--- config.mk ---
export PLATFORM = asap7
export DESIGN_NAME = hamm_dec_arb_flat
export DESIGN_NICKNAME = d
export VERILOG_FILES = /design/src/rtl/hamm_dec_arb_if.sv /design/src/rtl/hamm_dec_arb.sv /design/src/flat_wrapper.sv
export SDC_FILE = /design/constraint.sdc
export NUM_CORES = 1
export LEC_CHECK = 0
export BUFFER_PORTS_ARGS = -buffer_cell BUFx4_ASAP7_75t_R
export CELL_PAD_IN_SITES_DETAIL_PLACEMENT = 0
export CELL_PAD_IN_SITES_GLOBAL_PLACEMENT = 1
export CORE_UTILIZATION = 42
export CORNER = BC
export DETAILED_ROUTE_END_ITERATION = 6
export PLACE_DENSITY = 0.8
export SLEW_MARGIN = 15
export SYNTH_ARGS = -nofsm -noshare
export SYNTH_HDL_FRONTEND = slang
export SYNTH_SLANG_ARGS = --single-unit
--- constraint.sdc ---
# times in ps, capacitances in fF
create_clock -name clk -period 239 [get_ports clk]
set_clock_uncertainty 10 [all_clocks]
set_input_delay 11.95 -clock clk [delete_from_list [all_inputs] [get_ports clk]]
set_output_delay 11.95 -clock clk [all_outputs]
set_load 2 [all_outputs]
--- src/rtl/hamm_dec_arb_if.sv ---
// Handshake bundle for the two-requester Hamming (7,4) decoder/arbiter.
interface hamm_dec_arb_if;
  logic       in0_valid;
  logic [7:1] in0_data;
  logic       in0_ready;
  logic       in1_valid;
  logic [7:1] in1_data;
  logic       in1_ready;
  logic       out_valid;
  logic       out_ready;
  logic [3:0] out_data;
  logic [2:0] out_err_idx;
  logic       out_src;

  // Producer/consumer side (drives codewords, takes results)
  modport master (
    output in0_valid, in0_data, in1_valid, in1_data, out_ready,
    input  in0_ready, in1_ready, out_valid, out_data, out_err_idx, out_src
  );

  // Decoder side
  modport slave (
    input  in0_valid, in0_data, in1_valid, in1_data, out_ready,
    output in0_ready, in1_ready, out_valid, out_data, out_err_idx, out_src
  );
endinterface

--- src/rtl/hamm_dec_arb.sv ---
// Two-requester round-robin arbiter feeding a Hamming (7,4) single-error
// corrector with a one-entry output register and a saturating error counter.
module hamm_dec_arb #(
  parameter int unsigned CNT_W = 8
) (
  input  logic              clk,
  input  logic              rst,
  hamm_dec_arb_if.slave     bus,
  input  logic              cnt_clr,
  output logic [CNT_W-1:0]  err_count
);

  localparam logic [CNT_W-1:0] CNT_MAX = '1;

  logic             out_valid_q, out_valid_d;
  logic [3:0]       out_data_q, out_data_d;
  logic [2:0]       out_err_idx_q, out_err_idx_d;
  logic             out_src_q, out_src_d;
  logic [CNT_W-1:0] err_count_q, err_count_d;
  logic             last_gnt_q, last_gnt_d;

  logic       slot_free_c;
  logic       gnt_c;
  logic       accept_c;
  logic       in0_ready_c;
  logic       in1_ready_c;
  logic [7:1] sel_cw_c;
  logic [2:0] syn_c;
  logic [7:0] flip_mask_c;
  logic [7:1] fixed_cw_c;

  // Arbitration, syndrome decode and next-state of all registers
  always_comb begin
    slot_free_c   = !out_valid_q || bus.out_ready;
    gnt_c         = 1'b0;
    accept_c      = 1'b0;
    in0_ready_c   = 1'b0;
    in1_ready_c   = 1'b0;
    out_valid_d   = out_valid_q;
    out_data_d    = out_data_q;
    out_err_idx_d = out_err_idx_q;
    out_src_d     = out_src_q;
    err_count_d   = err_count_q;
    last_gnt_d    = last_gnt_q;

    if (bus.in0_valid && bus.in1_valid) begin
      gnt_c = !last_gnt_q;
    end else begin
      gnt_c = bus.in1_valid;
    end

    // Ready is held low throughout reset, not just at the edge
    accept_c    = slot_free_c && (bus.in0_valid || bus.in1_valid) && !rst;
    in0_ready_c = accept_c && !gnt_c;
    in1_ready_c = accept_c && gnt_c;

    sel_cw_c = gnt_c ? bus.in1_data : bus.in0_data;
    syn_c[0] = sel_cw_c[1] ^ sel_cw_c[3] ^ sel_cw_c[5] ^ sel_cw_c[7];
    syn_c[1] = sel_cw_c[2] ^ sel_cw_c[3] ^ sel_cw_c[6] ^ sel_cw_c[7];
    syn_c[2] = sel_cw_c[4] ^ sel_cw_c[5] ^ sel_cw_c[6] ^ sel_cw_c[7];
    // Syndrome 0 lands on bit 0 of the mask, which is outside the codeword
    flip_mask_c = 8'(1) << syn_c;
    fixed_cw_c  = sel_cw_c ^ flip_mask_c[7:1];

    if (accept_c) begin
      out_valid_d   = 1'b1;
      out_data_d    = {fixed_cw_c[7], fixed_cw_c[6], fixed_cw_c[5], fixed_cw_c[3]};
      out_err_idx_d = syn_c;
      out_src_d     = gnt_c;
      last_gnt_d    = gnt_c;
    end else if (bus.out_ready) begin
      out_valid_d = 1'b0;
    end

    if (cnt_clr) begin
      err_count_d = '0;
    end else if (accept_c && (syn_c != 3'd0) && (err_count_q != CNT_MAX)) begin
      err_count_d = err_count_q + CNT_W'(1);
    end
  end

  // Output register, error counter and round-robin pointer
  always_ff @(posedge clk or posedge rst) begin
    if (rst) begin
      out_valid_q   <= 1'b0;
      out_data_q    <= 4'd0;
      out_err_idx_q <= 3'd0;
      out_src_q     <= 1'b0;
      err_count_q   <= '0;
      last_gnt_q    <= 1'b1;
    end else begin
      out_valid_q   <= out_valid_d;
      out_data_q    <= out_data_d;
      out_err_idx_q <= out_err_idx_d;
      out_src_q     <= out_src_d;
      err_count_q   <= err_count_d;
      last_gnt_q    <= last_gnt_d;
    end
  end

  assign bus.in0_ready   = in0_ready_c;
  assign bus.in1_ready   = in1_ready_c;
  assign bus.out_valid   = out_valid_q;
  assign bus.out_data    = out_data_q;
  assign bus.out_err_idx = out_err_idx_q;
  assign bus.out_src     = out_src_q;
  assign err_count       = err_count_q;

endmodule

--- src/flat_wrapper.sv ---
// flat-port wrapper written by rule: the top's interface ports become plain ports
module hamm_dec_arb_flat 
#(
  parameter int unsigned CNT_W = 8
)
  (clk, rst, cnt_clr, err_count, bus_in0_valid, bus_in0_data, bus_in1_valid, bus_in1_data, bus_out_ready, bus_in0_ready, bus_in1_ready, bus_out_valid, bus_out_data, bus_out_err_idx, bus_out_src);
  hamm_dec_arb_if bus_i ();
  input  logic clk;
  input  logic rst;
  input  logic cnt_clr;
  output logic [CNT_W-1:0] err_count;
  input wire logic [$bits(bus_i.in0_valid)-1:0] bus_in0_valid;
  input wire logic [$bits(bus_i.in0_data)-1:0] bus_in0_data;
  input wire logic [$bits(bus_i.in1_valid)-1:0] bus_in1_valid;
  input wire logic [$bits(bus_i.in1_data)-1:0] bus_in1_data;
  input wire logic [$bits(bus_i.out_ready)-1:0] bus_out_ready;
  output wire logic [$bits(bus_i.in0_ready)-1:0] bus_in0_ready;
  output wire logic [$bits(bus_i.in1_ready)-1:0] bus_in1_ready;
  output wire logic [$bits(bus_i.out_valid)-1:0] bus_out_valid;
  output wire logic [$bits(bus_i.out_data)-1:0] bus_out_data;
  output wire logic [$bits(bus_i.out_err_idx)-1:0] bus_out_err_idx;
  output wire logic [$bits(bus_i.out_src)-1:0] bus_out_src;
  assign bus_i.in0_valid = bus_in0_valid;
  assign bus_i.in0_data = bus_in0_data;
  assign bus_i.in1_valid = bus_in1_valid;
  assign bus_i.in1_data = bus_in1_data;
  assign bus_i.out_ready = bus_out_ready;
  assign bus_in0_ready = bus_i.in0_ready;
  assign bus_in1_ready = bus_i.in1_ready;
  assign bus_out_valid = bus_i.out_valid;
  assign bus_out_data = bus_i.out_data;
  assign bus_out_err_idx = bus_i.out_err_idx;
  assign bus_out_src = bus_i.out_src;
  hamm_dec_arb #(.CNT_W(CNT_W)) u_core (.clk(clk), .rst(rst), .bus(bus_i), .cnt_clr(cnt_clr), .err_count(err_count));
endmodule
# After elaboration in Yosys (flattened, before gate mapping)
# Cells that the tools add are included.
# W data, S select, Z words.
# totals
regBits	18
inputBits	20
out_inout_bits	19
wordCells	41
# classes
n_addsub	1
eq_ne	1
n_shift	1
muxes	6
bitwise	10
reduce_logical	16
# ops
op	count
$mux W8	2
$xor A1 B1 Y1	9
$add A8 B1 Y8 const B	1
$ne A8 B8 Y1 const B	1
$shl A1 B3 Y8 const A	1
$logic_and A1 B1 Y1	7
$mux W7	1
$xor A7 B7 Y7	1
$logic_not A1 Y1	4
$reduce_bool A2 Y1	2
$mux W1	3
$reduce_bool A3 Y1	1
$logic_or A1 B1 Y1	2

# Depth between registers and ports, before layout
# Gate-level depths: netlist of the first run.
# logic_depth
word_depth	11
mapped_depth	8
depth_no_buf	7

# Worst setup path before layout of the first run
# OpenSTA, ideal clock, no wires.
# synth_path
kind	flip-flop to flip-flop
from	reg u_core.last_gnt_q
to	reg u_core.err_count_q[2] (netlist: u_core.err_count[2])
setup_ps	14.8
arrival_time_ps	196.1
t_required_ps	214.2
setup_slack_ps	18.1
stages_incl_launch_ff	9
path_buffers	2
synth_period_minus_slack_ps	220.9
cell_sequence	DFFASRHQNx1 > BUFx6f > OAI21x1 > AO21x1 > AO21x1 > AO22x2 > BUFx6f > AO21x1 > AND3x2
# synth_between
elab_chain_len	10
# synth_lines
item	line_no	text
start: declaration	hamm_dec_arb.sv:20	logic last_gnt_q, last_gnt_d;
start signal: assignment	hamm_dec_arb.sv:97	last_gnt_q <= last_gnt_d;
$logic_not A1 Y1 (*)	hamm_dec_arb.sv:47	gnt_c = !last_gnt_q;
$mux W1 (*)	hamm_dec_arb.sv:46	if (bus.in0_valid && bus.in1_valid) begin
$mux W7 (*)	hamm_dec_arb.sv:57	sel_cw_c = gnt_c ? bus.in1_data : bus.in0_data;
$xor A1 B1 Y1, on equally long branches (3 in series)	hamm_dec_arb.sv:58, hamm_dec_arb.sv:59, hamm_dec_arb.sv:60	
$reduce_bool A3 Y1 (*)	hamm_dec_arb.sv:77	end else if (accept_c && (syn_c != 3'd0) && (err_count_q != CNT_MAX)) begin
$logic_and A1 B1 Y1 (*) (2 in series)	hamm_dec_arb.sv:77	
$reduce_bool A2 Y1 (no line) (*)	-	
end signal: assignment	hamm_dec_arb.sv:96	err_count_q <= err_count_d;
end: declaration	hamm_dec_arb.sv:19	logic [CNT_W-1:0] err_count_q, err_count_d;
# Every way passes the cells marked *; elsewhere a longest branch is shown, timed or not.
# A chain may end at the register's enable or synchronous reset.

# Worst setup path in the final report of the first run
# layout_path
from	reg u_core.last_gnt_q
to	reg u_core.err_count_q[7] (netlist: u_core.err_count[7])
# The elaborated chain is that of the path after synthesis.

==> flow_summary.yaml, run 1 <==
die:
  pin_count: 39
  coreArea_um2: 45.9
  die_y_um: 8.84
  die_x_um: 8.84
  initial_utilization: 0.428
  rows: 25
  die_area_um2: 78.1
cts:
  clock_path_buffers: 2
  cts_resized: 0
  cts_tree: "done"
  numCtsBuffers: 3
  htreeDepth: 1
  cts.root.buffer_cell: "BUFx2"
  path_clk_slew_ps: 24
  clk_latency_ps: 34
  clock-sinks: 18
min_path:
  hold_class: "primary input to flop"
finish:
  drive_gt1_frac: 0.421
  nets: 237
  layout.cells.non_filler: 266
  layout_common_cells: "BUFx4 (38), INVx1 (24), DFFASRHQNx1 (18), TIEHIx1 (18), NAND2x1 (14)"
  antenna_cells: 0
  syn_to_final_growth_pct: 35.6
  utilization: 0.580
  final_common_cell: "BUFx4"
synth:
  yosysUniqueCellTypes: 32
  synth_compound_area_frac: 0.214
  syn_inst: 149
  ys_seq_elements: 18
  synth-simple-area-share: 0.257
  synth_fa_ha_area_frac: 0
  syn_avg_cell_area_um2: 0.132
  synth_comb_area_leader: "simple AND/OR/NAND/NOR gates"
  synth_warnings: 1
  ys_seq_area_frac: 0.347
  syn_area_um2: 19.6
  synth-xor-area-share: 0.101
timing:
  fmax_mhz: 4320
  worst_slew_pin_slew_ps: 91.6
  layout_min_cycle_time_ps: 232
  fin_ws_ps: 7.26
  finalCritPeriodShare: 0.970
  setup_tns_ps: 0
  hold_viol_final: 0
  relSlewSlack: 0.714
  maxSlewViolCount: 0
  rsz0062_at_grt: "no"
  final-setup-viol-count: 0
drt:
  routed-wl-m4_um: 30
  wl_m3_um: 199
  finalWirelength_um: 394
  wl_per_cell_um: 1.48
  vias: 1511
  drt-m2-wl_um: 153
  drc: 0
  firstDrtPassIters: 4
  drt_iter0_drc: 13
  ant_nets: 0
  avgViaCountPerCell: 5.68
power_and_ir_drop:
  peakVddDrop_v: 0.00319
  power.density_nw_per_um2: 14000
  p_leak_uw: 0.0149
placement:
  finalWeightedCongestion: 0.505
  post-place-ws_ps: 5.28
  dp_hpwl_um: 324
  dpl.cell_count: 255
  io_buffers: 38
global_route:
  track_usage: 0.0637
  overflow: 0
  grt_pass1_vias: 1507
  grt_first_pass_wirelength_um: 641
  grt_start_max_net_pins: 19
critical_path:
  crit_top_cell: "AO21x1"
  setup.worst_path.start_class: "flop"
  critPathMaxStageDelay_ps: 60
  cp_max_fo: 13
  critical_path.cell_chain: "OAI21x1, AO21x1, AO21x1, AO22x2, AND3x1, OA21x2"
  setup.worst_path.class: "flop to flop"
  cp-end-kind: "flop"
  cp.arrival_ps: 244
  cpLargestDelayFamily: "compound AO/OA/AOI/OAI gates"
  critPathRequiredTime_ps: 251
  crit_slowest_cell: "DFFASRHQNx1"
  cp_num_buf_inv: 0
run_status:
  status: "finished, final reports clean"
flow_run:
  cap_violations: 0
report_power, final:
group          total [uW]  leakage (uW)  switching, uW  internal (uW)
combinational         181        0.0126           85.7           95.8
sequential            119       0.00200           11.7            107
clock                73.1      0.000283           37.3           35.8
cell type report:
type                       instances  area (um2)
clock buffer                       4       0.394
timing repair buffer              50        4.84
sequential                        18        6.82
tie                               18       0.787
fill                             266        19.3
inverter                          25        1.11
tap                               50        1.46
multi-input combinational        101        11.2
stage by stage:
stage | instance area (um2) | power [uW] | hold WS [ps]
6_report | 26.6 | 374 | 2.89
5_1_grt | 26.6 | 386 | 2.11
4_1_cts | 26.6 | 375 | 1.87
2_1_floorplan | 20.4 | 247 | -2.01
3_5_place_dp | 25.7 | 300 | 16.6
3_3_place_gp | 25.7 | 298 | 16.7
kinds of logic (layout without fill, tap and decap cells):
family / after synthesis / count (layout)
buffers and inverters: 29 / 79
and+or+nand+nor: 52 / 52
AOI/OAI and AO/OA: 37 / 37
DFF: 18 / 18
xor gates and xnor gates: 12 / 12
other: 1 / 18
state kept, by name, indices dropped and copies added, names as in the netlist:
name	count
u_core.bus.out_err_idx	3
u_core.err_count	8
u_core.last_gnt_q	1
u_core.bus.out_data	4
u_core.bus.out_valid	1
u_core.bus.out_src	1
synth_stat cells:
master	count	area (um2)
OA31x2	1	0.219
DFFASRHQNx1	18	6.82
BUFx6f	2	0.292
XNOR2x2	5	0.802
XOR2x2	3	0.481
OR3x1	4	0.350
XOR2x1	1	0.175
OR2x2	1	0.0875
AND2x2	6	0.525
BUFx2	2	0.146
AND5x1	3	0.350
INVx2	1	0.0583
NAND2x2	1	0.146
NAND2x1	14	1.22
NOR3x1	1	0.160
AO21x2	3	0.306
OAI21x1	5	0.583
OA211x2	5	0.583
NOR2x1	6	0.525
XNOR2x1	3	0.525
AOI221x1	3	0.612
OR4x1	2	0.204
AO21x1	13	1.14
OR3x2	1	0.102
TIEHIx1	1	0.0437
OA21x2	6	0.612
INVx1	24	1.05
AO22x2	1	0.146
AND3x1	5	0.437
NAND3x1	2	0.321
AND3x2	3	0.306
AND4x1	3	0.306
worst paths after layout:
check	startpoint	end	slack, ps	cells past startpoint
max reg2reg	u_core.last_gnt_q	u_core.err_count[7]	7	6
min	bus_in0_valid	u_core.bus.out_valid	3	3
max	u_core.last_gnt_q	u_core.err_count[7]	7	6
min reg2reg	u_core.bus.out_data[1]	u_core.bus.out_data[1]	37	1
max in group asynchronous	rst	u_core.last_gnt_q	181	4
min in group asynchronous	rst	u_core.bus.out_err_idx[2]	8	4
worst reg2reg max path: cells and delay by family, from the launching register on:
kind               cells  stage delay, ps
and+or+nand+nor        1              28
AOI/OAI and AO/OA      5             123
DFF                    1              60
routing by layer:
metal / global-route usage / part of all wire / vias up
M1: - / - / 614
M2: 0.128 / 0.39 / 820
M3: 0.132 / 0.51 / 61
M4: 0.0256 / 0.076 / 16
M5: 0.0229 / 0.028 / 0
M6: 0 / 0 / 0
M7: 0 / 0 / -
what timing repair did:
action	in CTS	in global routing
hold buffers	6	0
hold endpoints to repair	26	0
endpoints found under the setup margin	0	1
setup buffers	0	1
Power figures use the tool's default switching activity.
==> run 2: changes to the inputs <==
--- a/config.mk
+++ b/config.mk
@@ -11,6 +11,7 @@
 export CORE_UTILIZATION = 42
 export CORNER = BC
 export DETAILED_ROUTE_END_ITERATION = 6
+export HOLD_SLACK_MARGIN = 15.0
 export PLACE_DENSITY = 0.8
 export SLEW_MARGIN = 15
 export SYNTH_ARGS = -nofsm -noshare
==> run 2 against run 1 <==
- wire length increased by 0.25%
- utilization is 1.3 points higher
- power increased by 0.85%
- clock power hardly changed
- critical path type unchanged
- critical path depth unchanged
==> flow_summary.yaml, run 2 (synthesized netlist as in run 1, its figures left out) <==
min_path:
  hold_start: "bus_out_ready"
  hold_class: "primary input to flop"
finish:
  fin_area_um2: 27.2
  antenna_cells: 0
  nets: 245
  largest_register_ffs: 8
  layout_common_cells: "BUFx4 (38), INVx1 (24), DFFASRHQNx1 (18), TIEHIx1 (18), BUFx2 (17)"
  fillers: 264
  drive_gt1_frac: 0.442
  final_common_cell: "BUFx4"
  syn_to_final_growth_pct: 38.6
cts:
  htreeDepth: 1
  cts_tree: "done"
  cts_resized: 0
  path_clk_slew_ps: 25
  numCtsBuffers: 3
  clock_path_buffers: 2
  cts.root.buffer_cell: "BUFx2"
  clock-sinks: 18
  clk_latency_ps: 34
power_and_ir_drop:
  switchingPower_uw: 135
  clkPwrFrac: 0.194
  peakVddDrop_v: 0.00320
  p_leak_uw: 0.0152
  p_sw_frac: 0.359
  p_seq_frac: 0.316
  combPwrFrac: 0.490
  power.density_nw_per_um2: 13800
  power.internal_uw: 241
die:
  rows: 25
  pin_count: 39
  die_y_um: 8.84
  die_area_um2: 78.1
  die_x_um: 8.84
  initial_utilization: 0.428
  coreArea_um2: 45.9
drt:
  firstDrtPassIters: 4
  drt_iter0_drc: 22
  drc: 0
  routed-wl-m4_um: 33
  avgViaCountPerCell: 5.70
  finalWirelength_um: 395
  wl_m3_um: 199
  drt-m2-wl_um: 150
  vias: 1561
  ant_nets: 0
  wl_per_cell_um: 1.44
global_route:
  grt_start_max_net_pins: 19
  grt_pass1_vias: 1535
  grt_first_pass_wirelength_um: 651
  track_usage: 0.0645
  overflow: 0
timing:
  finalCritPeriodShare: 0.972
  final-setup-viol-count: 0
  fin_ws_ps: 6.62
  rsz0062_at_grt: "no"
  hold_viol_final: 0
  worst_slew_pin_slew_ps: 92.3
  fmax_mhz: 4300
  layout_min_cycle_time_ps: 232
  relSlewSlack: 0.712
  maxSlewViolCount: 0
  setup_tns_ps: 0
run_status:
  status: "finished, final reports clean"
placement:
  dp_hpwl_um: 324
  dpl-instance-area_um2: 25.7
  post-place-ws_ps: 5.28
  finalWeightedCongestion: 0.505
  io_buffers: 38
critical_path:
  critPathRequiredTime_ps: 251
  crit_start: "u_core.last_gnt_q"
  setup.worst_path.class: "flop to flop"
  cp-end-kind: "flop"
  r2r_slack_ps: 7
  endpoint: "u_core.err_count[7]"
  cp.arrival_ps: 244
  reg2reg_depth: 6
  setup.worst_path.start_class: "flop"
  r2r_end: "u_core.err_count[7]"
  cp_max_fo: 13
  r2r_start: "u_core.last_gnt_q"
flow_run:
  cap_violations: 0
==> run 2: final cells by class <==
class	count	area (um2)	share of cell area
clock buffers	4	0.394	0.0145
inverters	25	1.11	0.0407
tie cells	18	0.787	0.0289
flip-flops and latches	18	6.82	0.251
repair buffers	58	5.42	0.199
well taps	50	1.46	0.0536
multi-input cells	101	11.2	0.412
==> run 2: power by group through the flow <==
stage / Clock [uW] / Sequential (uW) / Combinational (uW)
CTS: 74.8 / 119 / 184
global placement: 0 / 122 / 177
floorplan: 0 / 119 / 128
finish: 73.2 / 119 / 185
detailed placement: 0 / 122 / 178
global route: 77.3 / 120 / 192
==> run 2: worst min path at each step <==
| stage | endpoint | depth (start not counted) |
|---|---|---|
| after global routing | u_core.last_gnt_q | 5 |
| after floorplan | u_core.err_count[6] | 1 |
| after global placement | u_core.err_count[6] | 2 |
| final | u_core.last_gnt_q | 4 |
| after detailed placement | u_core.err_count[6] | 2 |
| after CTS | u_core.last_gnt_q | 4 |
==> run 2: timing repair <==
item	4_1_cts	5_1_grt
hold endpoints to repair	30	0
endpoints found under the setup margin	0	1
setup buffers	0	1
hold buffers	14	0
==> run 2: worst max-delay path: stages (launching register included) <==
cell and delay [ps]:
DFFASRHQNx1 60, OAI21x1 29, AO21x1 26, AO21x1 17, AO22x2 33, AND3x1 27
OA21x2 17
==> run 2: metal layers <==
layer | track usage | vias up | part of all wire
M1 | - | 629 | -
M2 | 0.129 | 846 | 0.38
M3 | 0.135 | 70 | 0.50
M4 | 0.0261 | 16 | 0.084
M5 | 0.0234 | 0 | 0.028
M6 | 0 | 0 | 0
M7 | 0 | - | 0
==> run 2: metrics by stage <==
step / utilization / power [uW] / hold slack, ps / std cells
final: 0.593 / 377 / 18.7 / 274
after global routing: 0.593 / 390 / 19.8 / 274
after CTS: 0.591 / 378 / 17.7 / 273
after detailed placement: 0.560 / 300 / 16.6 / 255
after global placement: 0.560 / 298 / 16.7 / 255
after floorplan: - / 247 / -2.01 / 166
==> run 3: changes to the inputs <==
--- a/config.mk
+++ b/config.mk
@@ -8,11 +8,11 @@
 export BUFFER_PORTS_ARGS = -buffer_cell BUFx4_ASAP7_75t_R
 export CELL_PAD_IN_SITES_DETAIL_PLACEMENT = 0
 export CELL_PAD_IN_SITES_GLOBAL_PLACEMENT = 1
-export CORE_UTILIZATION = 42
+export CORE_UTILIZATION = 38
 export CORNER = BC
 export DETAILED_ROUTE_END_ITERATION = 6
 export HOLD_SLACK_MARGIN = 15.0
-export PLACE_DENSITY = 0.8
+export PLACE_DENSITY = 0.76
 export SLEW_MARGIN = 15
 export SYNTH_ARGS = -nofsm -noshare
 export SYNTH_HDL_FRONTEND = slang
==> constraint.sdc (replaced) <==
# times in ps, capacitances in fF
create_clock -name clk -period 200 [get_ports clk]
set_clock_uncertainty 10 [all_clocks]
set_input_delay 10 -clock clk [delete_from_list [all_inputs] [get_ports clk]]
set_output_delay 10 -clock clk [all_outputs]
set_load 2 [all_outputs]
==> run 3 against run 2 <==
- the flow now finishes with violations (negative setup slack)
- utilization is 0.062 points lower
- wire length is 6.1% higher
- worst setup slack worse by 29 ps
- power is 24% higher
- combinational power is 43% higher
- register-to-register slack worse by 29 ps
- largest power group unchanged
- highest routed layer unchanged
==> flow_summary.yaml, run 3 (synthesized netlist as in run 1, its figures left out) <==
power_and_ir_drop:
  p_seq_frac: 0.303
  power.density_nw_per_um2: 15800
  combPwrFrac: 0.564
  peakVddDrop_v: 0.00268
  p_sw_frac: 0.367
  p_leak_uw: 0.0182
  power.internal_uw: 296
  switchingPower_uw: 172
  clkPwrFrac: 0.132
  p_total_uw: 467
timing:
  relSlewSlack: 0.866
  finalCritPeriodShare: 1.11
  rsz0062_at_grt: "yes"
  final-setup-viol-count: 12
  layout_min_cycle_time_ps: 223
  maxSlewViolCount: 0
  fin_ws_ps: -22.5
  hold_viol_final: 0
  fmax_mhz: 4490
  worst_slew_pin_slew_ps: 43.0
global_route:
  grt_start_max_net_pins: 19
  grt_pass1_vias: 1645
  track_usage: 0.0661
  grt_first_pass_wirelength_um: 750
  overflow: 0
finish:
  utilization: 0.592
  syn_to_final_growth_pct: 50.9
  layout.cells.non_filler: 294
  antenna_cells: 0
  layout_common_cells: "BUFx4 (37), INVx1 (23), BUFx3 (21)"
  nets: 264
  largest_register_ffs: 8
  final_common_cell: "BUFx4"
  drive_gt1_frac: 0.525
  fin_area_um2: 29.6
cts:
  clock_path_buffers: 2
  clk_latency_ps: 33
  htreeDepth: 1
  cts_tree: "done"
  cts.root.buffer_cell: "BUFx2"
  path_clk_slew_ps: 23
  clock-sinks: 18
  numCtsBuffers: 3
drt:
  drt_iter0_drc: 25
  finalWirelength_um: 419
  vias: 1608
  wl_per_cell_um: 1.43
  firstDrtPassIters: 2
  drc: 0
  ant_nets: 0
  avgViaCountPerCell: 5.47
critical_path:
  setup.worst_path.class: "flop to flop"
  r2r_start: "u_core.last_gnt_q"
  r2r_slack_ps: -23
  r2r_end: "u_core.err_count[3]"
  setup.worst_path.start_class: "flop"
  cp-end-kind: "flop"
  crit_start: "u_core.last_gnt_q"
  cp.arrival_ps: 236
  cp_max_fo: 7
  critPathRequiredTime_ps: 213
  endpoint: "u_core.err_count[3]"
  reg2reg_depth: 7
die:
  initial_utilization: 0.392
  coreArea_um2: 50.0
  rows: 26
  pin_count: 39
  die_y_um: 9.19
  die_x_um: 9.19
  die_area_um2: 84.4
min_path:
  hold_class: "primary input to flop"
  hold_start: "bus_in0_data[5]"
placement:
  finalWeightedCongestion: 0.536
  dp_hpwl_um: 345
  post-place-ws_ps: -25.4
  dpl.cell_count: 271
  io_buffers: 38
  dpl-instance-area_um2: 27.2
flow_run:
  cap_violations: 0
run_status:
  status: "complete, but fails checks"
  violations: "negative setup slack"
run 3: metrics by stage:
| stage | hold WS (ps) | setup TNS (ps) |
|---|---|---|
| 2_1_floorplan | -3.96 | -132 |
| 3_3_place_gp | 14.8 | -206 |
| 3_5_place_dp | 14.5 | -247 |
| 4_1_cts | 15.3 | -250 |
| 5_1_grt | 20.6 | -322 |
| 6_report | 19.6 | -224 |
run 3: per-layer routing:
layer  vias up  global-route usage  wire length, um
M7           -                   0                0
M6           0                   0                0
M5           0              0.0205               11
M4          17              0.0225               37
M3          88               0.142              215
M2         838               0.134              154
M1         665                   -                -
run 3: worst min-delay path by stage:
| stage | end | slack [ps] | depth (start not counted) |
|---|---|---|---|
| 2_1_floorplan | u_core.err_count[6] | -4 | 1 |
| 3_3_place_gp | u_core.err_count[6] | 15 | 2 |
| 3_5_place_dp | u_core.err_count[6] | 15 | 2 |
| 4_1_cts | u_core.bus.out_valid | 15 | 4 |
| 5_1_grt | u_core.bus.out_data[3] | 21 | 4 |
| 6_report | u_core.bus.out_data[2] | 20 | 5 |
run 3: final cells by class:
type	instances	area, um2
tie	18	0.787
fill	290	20.4
inverter	25	1.14
multi-input combinational	101	11.8
sequential	18	6.82
timing repair buffer	77	7.36
tap	52	1.52
clock buffer	3	0.219
run 3: timing repair:
| action | 4_1_cts | 5_1_grt |
|---|---|---|
| gates resized for setup | 8 | 6 |
| hold buffers | 13 | 1 |
| pin swaps | 10 | 12 |
| endpoints found under the hold margin | 31 | 1 |
| setup buffers | 5 | 2 |
| endpoints found under the setup margin | 14 | 17 |
run 3: worst max-delay path, stage by stage, from the launching register on:
cell,delay [ps]
DFFASRHQNx1,59
OA211x2,28
AO21x2,24
OR3x1,22
AO22x2,22
BUFx6f,17
NAND2x1,10
AND3x1,19
run 3: power by group through the flow:
stage	registers (uW)	clock network, uW	logic (uW)
after global placement	145	0	236
after global routing	143	65.5	275
after CTS	142	63.3	259
after detailed placement	146	0	237
after floorplan	142	0	157
final	142	61.9	264
